<file path="config.mk">
export PLATFORM = asap7
export DESIGN_NAME = ws2812_multi_flat
export DESIGN_NICKNAME = d
export VERILOG_FILES = /design/src/rtl/ws2812_multi_if.sv /design/src/rtl/ws2812_multi.sv /design/src/flat_wrapper.sv
export SDC_FILE = /design/constraint.sdc
export NUM_CORES = 1
export LEC_CHECK = 0
export ABC_CLOCK_PERIOD_IN_PS = 350
export BUFFER_PORTS_ARGS = -buffer_cell BUFx2_ASAP7_75t_R
export CAP_MARGIN = 30
export CORE_AREA = 1 1 11.4 11.6
export CORNER = BC
export CTS_BUF_LIST = BUFx4_ASAP7_75t_R BUFx8_ASAP7_75t_R
export DETAILED_ROUTE_END_ITERATION = 12
export DIE_AREA = 0 0 12.4 12.6
export PLACE_DENSITY = 0.73
export SYNTH_ARGS = -nofsm -noshare
export SYNTH_HDL_FRONTEND = slang
export SYNTH_SLANG_ARGS = --single-unit
</file>
<file path="constraint.sdc">
# times in ps, capacitances in fF
create_clock -name clk -period 350 [get_ports clk]
set_input_delay 17.5 -clock clk [delete_from_list [all_inputs] [get_ports clk]]
set_output_delay 17.5 -clock clk [all_outputs]
set_load 5 [all_outputs]
</file>
<file path="src/rtl/ws2812_multi_if.sv">
// ws2812_multi_if: frame-request handshake, frame-store fetch port and the
// per-strip serial lines of the multi-channel WS2812 driver.
// master = driver side, slave = host / frame-store side.
interface ws2812_multi_if #(
  parameter int CHANNELS = 1,
  parameter int PIXELS   = 256
);
  localparam int AW = (PIXELS > 1) ? $clog2(PIXELS) : 1;

  logic                     start;
  logic [AW-1:0]            pix_addr;
  logic [CHANNELS*24-1:0]   pix_data;
  logic [CHANNELS-1:0]      o_out;
  logic                     busy;
  logic                     frame_done;

  modport master (
    input  start, pix_data,
    output pix_addr, o_out, busy, frame_done
  );

  modport slave (
    output start, pix_data,
    input  pix_addr, o_out, busy, frame_done
  );
endinterface

</file>
<file path="src/rtl/ws2812_multi.sv">
// ws2812_multi: streams PIXELS 24-bit GRB words per strip to CHANNELS WS2812
// strips in lockstep, fetching pixels from a synchronous frame store
// (data valid one cycle after pix_addr), followed by a T_RESET latch gap.
// Optional feature macro: WS2812_AUTO_REFRESH_EN -- when defined, frames repeat
// continuously from reset release and start is ignored.
// T_RESET is expected to be at least 1.
module ws2812_multi #(
  parameter int CHANNELS = 1,
  parameter int PIXELS   = 256,
  parameter int T_BIT    = 15,
  parameter int T0H      = 5,
  parameter int T1H      = 10,
  parameter int T_RESET  = 3600
) (
  input  logic             clk,
  input  logic             reset,
  ws2812_multi_if.master   bus
);
  localparam int AW = (PIXELS > 1) ? $clog2(PIXELS) : 1;
  localparam int CW = $clog2(T_BIT);
  localparam int LW = $clog2(T_RESET + 1);

  typedef enum logic [1:0] {IDLE, FETCH, SEND, LATCH} state_t;

  state_t                state_reg;
  logic [CW-1:0]         cyc_reg;
  logic [4:0]            bit_reg;
  logic [AW-1:0]         pix_reg;
  logic [LW-1:0]         lat_reg;
  logic [23:0]           shift_reg [CHANNELS];
  logic [AW-1:0]         addr_reg;
  logic [CHANNELS-1:0]   out_reg;
  logic                  busy_reg;
  logic                  done_reg;

  logic                  go;
  logic [CHANNELS-1:0]   hi_next;
  logic [23:0]           data_ch [CHANNELS];

`ifdef WS2812_AUTO_REFRESH_EN
  assign go = 1'b1;
`else
  assign go = bus.start;
`endif

  // Per-channel data slice and "still high on the next cycle of this bit" decode
  for (genvar gi = 0; gi < CHANNELS; gi++) begin : g_ch
    assign data_ch[gi] = bus.pix_data[gi*24 +: 24];
    assign hi_next[gi] = (int'(cyc_reg) + 1) < (shift_reg[gi][23] ? T1H : T0H);
  end

  // Frame FSM: fetch, serialise with prefetch of the next pixel, latch gap
  always_ff @(posedge clk) begin
    if (reset) begin
      state_reg <= IDLE;
      cyc_reg   <= '0;
      bit_reg   <= '0;
      pix_reg   <= '0;
      lat_reg   <= '0;
      addr_reg  <= '0;
      out_reg   <= '0;
      busy_reg  <= 1'b0;
      done_reg  <= 1'b0;
    end else begin
      done_reg <= 1'b0;
      case (state_reg)
        IDLE: begin
          if (go) begin
            state_reg <= FETCH;
            busy_reg  <= 1'b1;
            addr_reg  <= '0;
            cyc_reg   <= '0;
          end
        end
        FETCH: begin
          if (cyc_reg == '0) begin
            cyc_reg <= CW'(1);
          end else begin
            for (int c = 0; c < CHANNELS; c++) shift_reg[c] <= data_ch[c];
            state_reg <= SEND;
            cyc_reg   <= '0;
            bit_reg   <= '0;
            pix_reg   <= '0;
            out_reg   <= '1;
          end
        end
        SEND: begin
          if (cyc_reg == CW'(T_BIT - 1)) begin
            cyc_reg <= '0;
            if (bit_reg == 5'd23) begin
              if (pix_reg == AW'(PIXELS - 1)) begin
                state_reg <= LATCH;
                out_reg   <= '0;
                lat_reg   <= '0;
              end else begin
                // Next pixel was addressed at the start of bit 23; its data is valid now
                for (int c = 0; c < CHANNELS; c++) shift_reg[c] <= data_ch[c];
                pix_reg <= pix_reg + 1'b1;
                bit_reg <= '0;
                out_reg <= '1;
              end
            end else begin
              for (int c = 0; c < CHANNELS; c++) shift_reg[c] <= {shift_reg[c][22:0], 1'b0};
              bit_reg <= bit_reg + 1'b1;
              out_reg <= '1;
              if (bit_reg == 5'd22 && pix_reg != AW'(PIXELS - 1)) begin
                addr_reg <= pix_reg + 1'b1;
              end
            end
          end else begin
            cyc_reg <= cyc_reg + 1'b1;
            out_reg <= hi_next;
          end
        end
        LATCH: begin
          if (lat_reg == LW'(T_RESET - 1)) begin
            state_reg <= IDLE;
            busy_reg  <= 1'b0;
            done_reg  <= 1'b1;
          end else begin
            lat_reg <= lat_reg + 1'b1;
          end
        end
        default: state_reg <= IDLE;
      endcase
    end
  end

  assign bus.pix_addr   = addr_reg;
  assign bus.o_out      = out_reg;
  assign bus.busy       = busy_reg;
  assign bus.frame_done = done_reg;
endmodule

</file>
<file path="src/flat_wrapper.sv">
// flat-port wrapper written by rule: the top's interface ports become plain ports
module ws2812_multi_flat 
#(
  parameter int CHANNELS = 1,
  parameter int PIXELS   = 256,
  parameter int T_BIT    = 15,
  parameter int T0H      = 5,
  parameter int T1H      = 10,
  parameter int T_RESET  = 3600
)
  (clk, reset, bus_start, bus_pix_data, bus_pix_addr, bus_o_out, bus_busy, bus_frame_done);
  ws2812_multi_if #(.CHANNELS(CHANNELS), .PIXELS(PIXELS)) bus_i ();
  input  logic clk;
  input  logic reset;
  input wire logic [$bits(bus_i.start)-1:0] bus_start;
  input wire logic [$bits(bus_i.pix_data)-1:0] bus_pix_data;
  output wire logic [$bits(bus_i.pix_addr)-1:0] bus_pix_addr;
  output wire logic [$bits(bus_i.o_out)-1:0] bus_o_out;
  output wire logic [$bits(bus_i.busy)-1:0] bus_busy;
  output wire logic [$bits(bus_i.frame_done)-1:0] bus_frame_done;
  assign bus_i.start = bus_start;
  assign bus_i.pix_data = bus_pix_data;
  assign bus_pix_addr = bus_i.pix_addr;
  assign bus_o_out = bus_i.o_out;
  assign bus_busy = bus_i.busy;
  assign bus_frame_done = bus_i.frame_done;
  ws2812_multi #(.CHANNELS(CHANNELS), .PIXELS(PIXELS), .T_BIT(T_BIT), .T0H(T0H), .T1H(T1H), .T_RESET(T_RESET)) u_core (.clk(clk), .reset(reset), .bus(bus_i));
endmodule
</file>
==> metrics <==
status complete, no violations; largest net degree at the start of global routing 51; Worst Setup Start Kind flip-flop; Netlist cell types 32; post-DP HPWL roughly 700 um; TritonCTS Sinks 66; Worst-path clk slew 17 ps; Avg Vias per Cell roughly 7.4; dominant cell type by area after synthesis DFFHQNx1; Port Buffers 37; area grow syn2layout 10.1%; Post-CTS Setup Bufs 0; post-synth top area share between 30% and 40%; final worst slack 78.3 ps; TritonCTS clock tree built; initial core utilization between 50 and 60%; chip height approximately 13 um; syn_area_per_cell between 0.1 and 0.15 um^2; placed cells 564; Mapped Cells around 480; yosys warns 1; global-route wire length before repair 1.85 mm; root buf cell BUFx4; VDD IR max ~5.3 mV; # rows 38; DIE WIDTH 12.4 um; Final Util 59.6%; Setup CP Type flip-flop to flip-flop; pwr dens 14,500 nW/um^2; Async S/R FF share, synth 0%; crit end category flip-flop; Max Slew Vio Count 0; WP data arrival between 300 and 400 ps; most frequent cells in the layout 66 x DFFHQNx1, 63 x INVx1, 61 x BUFx2, 50 x AO21x1, 46 x OA21x2; Die Footprint between 150 and 200 um^2; Vias about 4,500; leak pwr around 0.038 uW; core area 106 um^2; pre-CTS WS between 80 and 90 ps; Max Cap Violations 0; sequential share of the synthesized area approximately a third; antenna diode count 0; wire length on M4 105 um; drt initial violations 113; Num CTS Buffers 9; first drt pass iteration count 4; # IOs 38; routed wire length between 1 and 1.5 mm; Synth Cell Area 57.6 um^2; Worst EP required ~380 ps; fmax ~3.7 GHz; RSZ-0062 raised after global routing false; endpoints failing hold 0; most common library cell in the layout ignoring fill and taps DFFHQNx1; Tot GR Track Use 8.90%; WL/cell 1.83 um; layout cell share with drive strength beyond 1 32.4%; Tmin final about 270 ps; relative slew slack roughly three fifths; wl on M2 434 um; layout net count 550; # DRC 0; synth top area cells DFFHQNx1 33%, OA21x2 8.2%, AO21x1 7.6%; max FFs per register 24; period utilization 77.6%; Final TNS setup 0 ps; Worst Path Max Fanout 31; CTS Buffer Depth 2; routability cong. roughly 0.54; Worst Skew around 3.3 ps; ANT nets after route 0; top_reg_cell synth DFFHQNx1; routed length on M3 about 530 um; Non-Filler Instances about 600; #FFs+latches synth 66; fillers just under 600; syn_nets 510; H-tree depth 3; endpoints failing setup 0; Worst-Skew Late Latency approximately 47 ps; grt ovf 0; Slew @ Worst Pin between 100 and 150 ps; vias in the first global route between 4,000 and 5,000; Hold Crit Class primary input to flip-flop
[worst paths after layout]
check | from | endpoint | slack (ps) | cells past startpoint
worst max-delay path | u_core.state_reg[1] | u_core.bit_reg[3] | 78 | 6
worst min-delay path | bus_start | u_core.bus.busy | 4 | 4
worst max register to register | u_core.state_reg[1] | u_core.bit_reg[3] | 78 | 6
worst min register to register | u_core.shift_reg[0][1] | u_core.shift_reg[0][1] | 45 | 2
[layer usage]
layer | share of wire [%] | global-route usage (%) | vias to the layer above
M3 | 48 | 16.9 | 256
M6 | 0.36 | 0 | 0
M5 | 2.7 | 3.15 | 4
M2 | 39 | 20.9 | 2383
M7 | 0 | 0 | -
M4 | 9.5 | 2.77 | 26
M1 | - | - | 1794
[cell type report]
class	instances	area [um^2]	area share, %
Inverter	63	2.76	4.35
Sequential cell	66	19.2	30.4
Timing Repair Buffer	69	5.15	8.12
Clock buffer	12	1.30	2.05
Tap cell	76	2.22	3.50
Clock inverter	4	0.321	0.506
Multi-Input combinational cell	314	32.4	51.1
[through the flow]
stage / power (uW) / hold slack [ps] / instance area [um^2]
6_report: 919 / 3.51 / 63.4
5_1_grt: 947 / 1.40 / 63.4
3_5_place_dp: 722 / 35.1 / 60.0
4_1_cts: 922 / 1.80 / 63.4
2_1_floorplan: 697 / 21.5 / 57.6
3_3_place_gp: 718 / 34.8 / 60.0
[report_power, final]
group          internal [uW]  switching (uW)
sequential               402            38.7
clock                   93.8             108
combinational            136             141
total                    632             288
[worst max-delay path, stage by stage (launching register included)]
cell	delay [ps]
DFFHQNx1	62
INVx1	35
OR3x1	41
AO32x2	37
BUFx3	30
OR5x1	41
AOI21x1	9
[kinds of logic (layout without fill, tap and decap cells)]
family / after synthesis / count (layout) / share of synthesized area (%)
buffers and inverters: 103 / 148 / 10.3
DFF: 66 / 66 / 33.4
xor gates and xnor gates: 3 / 3 / 0.836
and+or+nand+nor: 143 / 143 / 24.4
AOI/OAI and AO/OA: 168 / 168 / 31.1
[synth_stat cells (10+ instances only)]
| master | instances |
|---|---|
| AO21x1 | 50 |
| INVx1 | 63 |
| AOI21x1 | 36 |
| OA211x2 | 12 |
| OA21x2 | 46 |
| AND3x1 | 13 |
| BUFx2 | 34 |
| AND4x1 | 31 |
| AND2x2 | 10 |
| DFFHQNx1 | 66 |
| OR3x1 | 16 |
| NOR2x1 | 21 |
| NAND2x1 | 12 |
| OR2x2 | 10 |
[what timing repair did]
action | in CTS | in global routing
hold buffers | 24 | 0
hold endpoints to repair | 23 | 0
resized for setup | 0 | 0
Power figures use the tool's default switching activity.
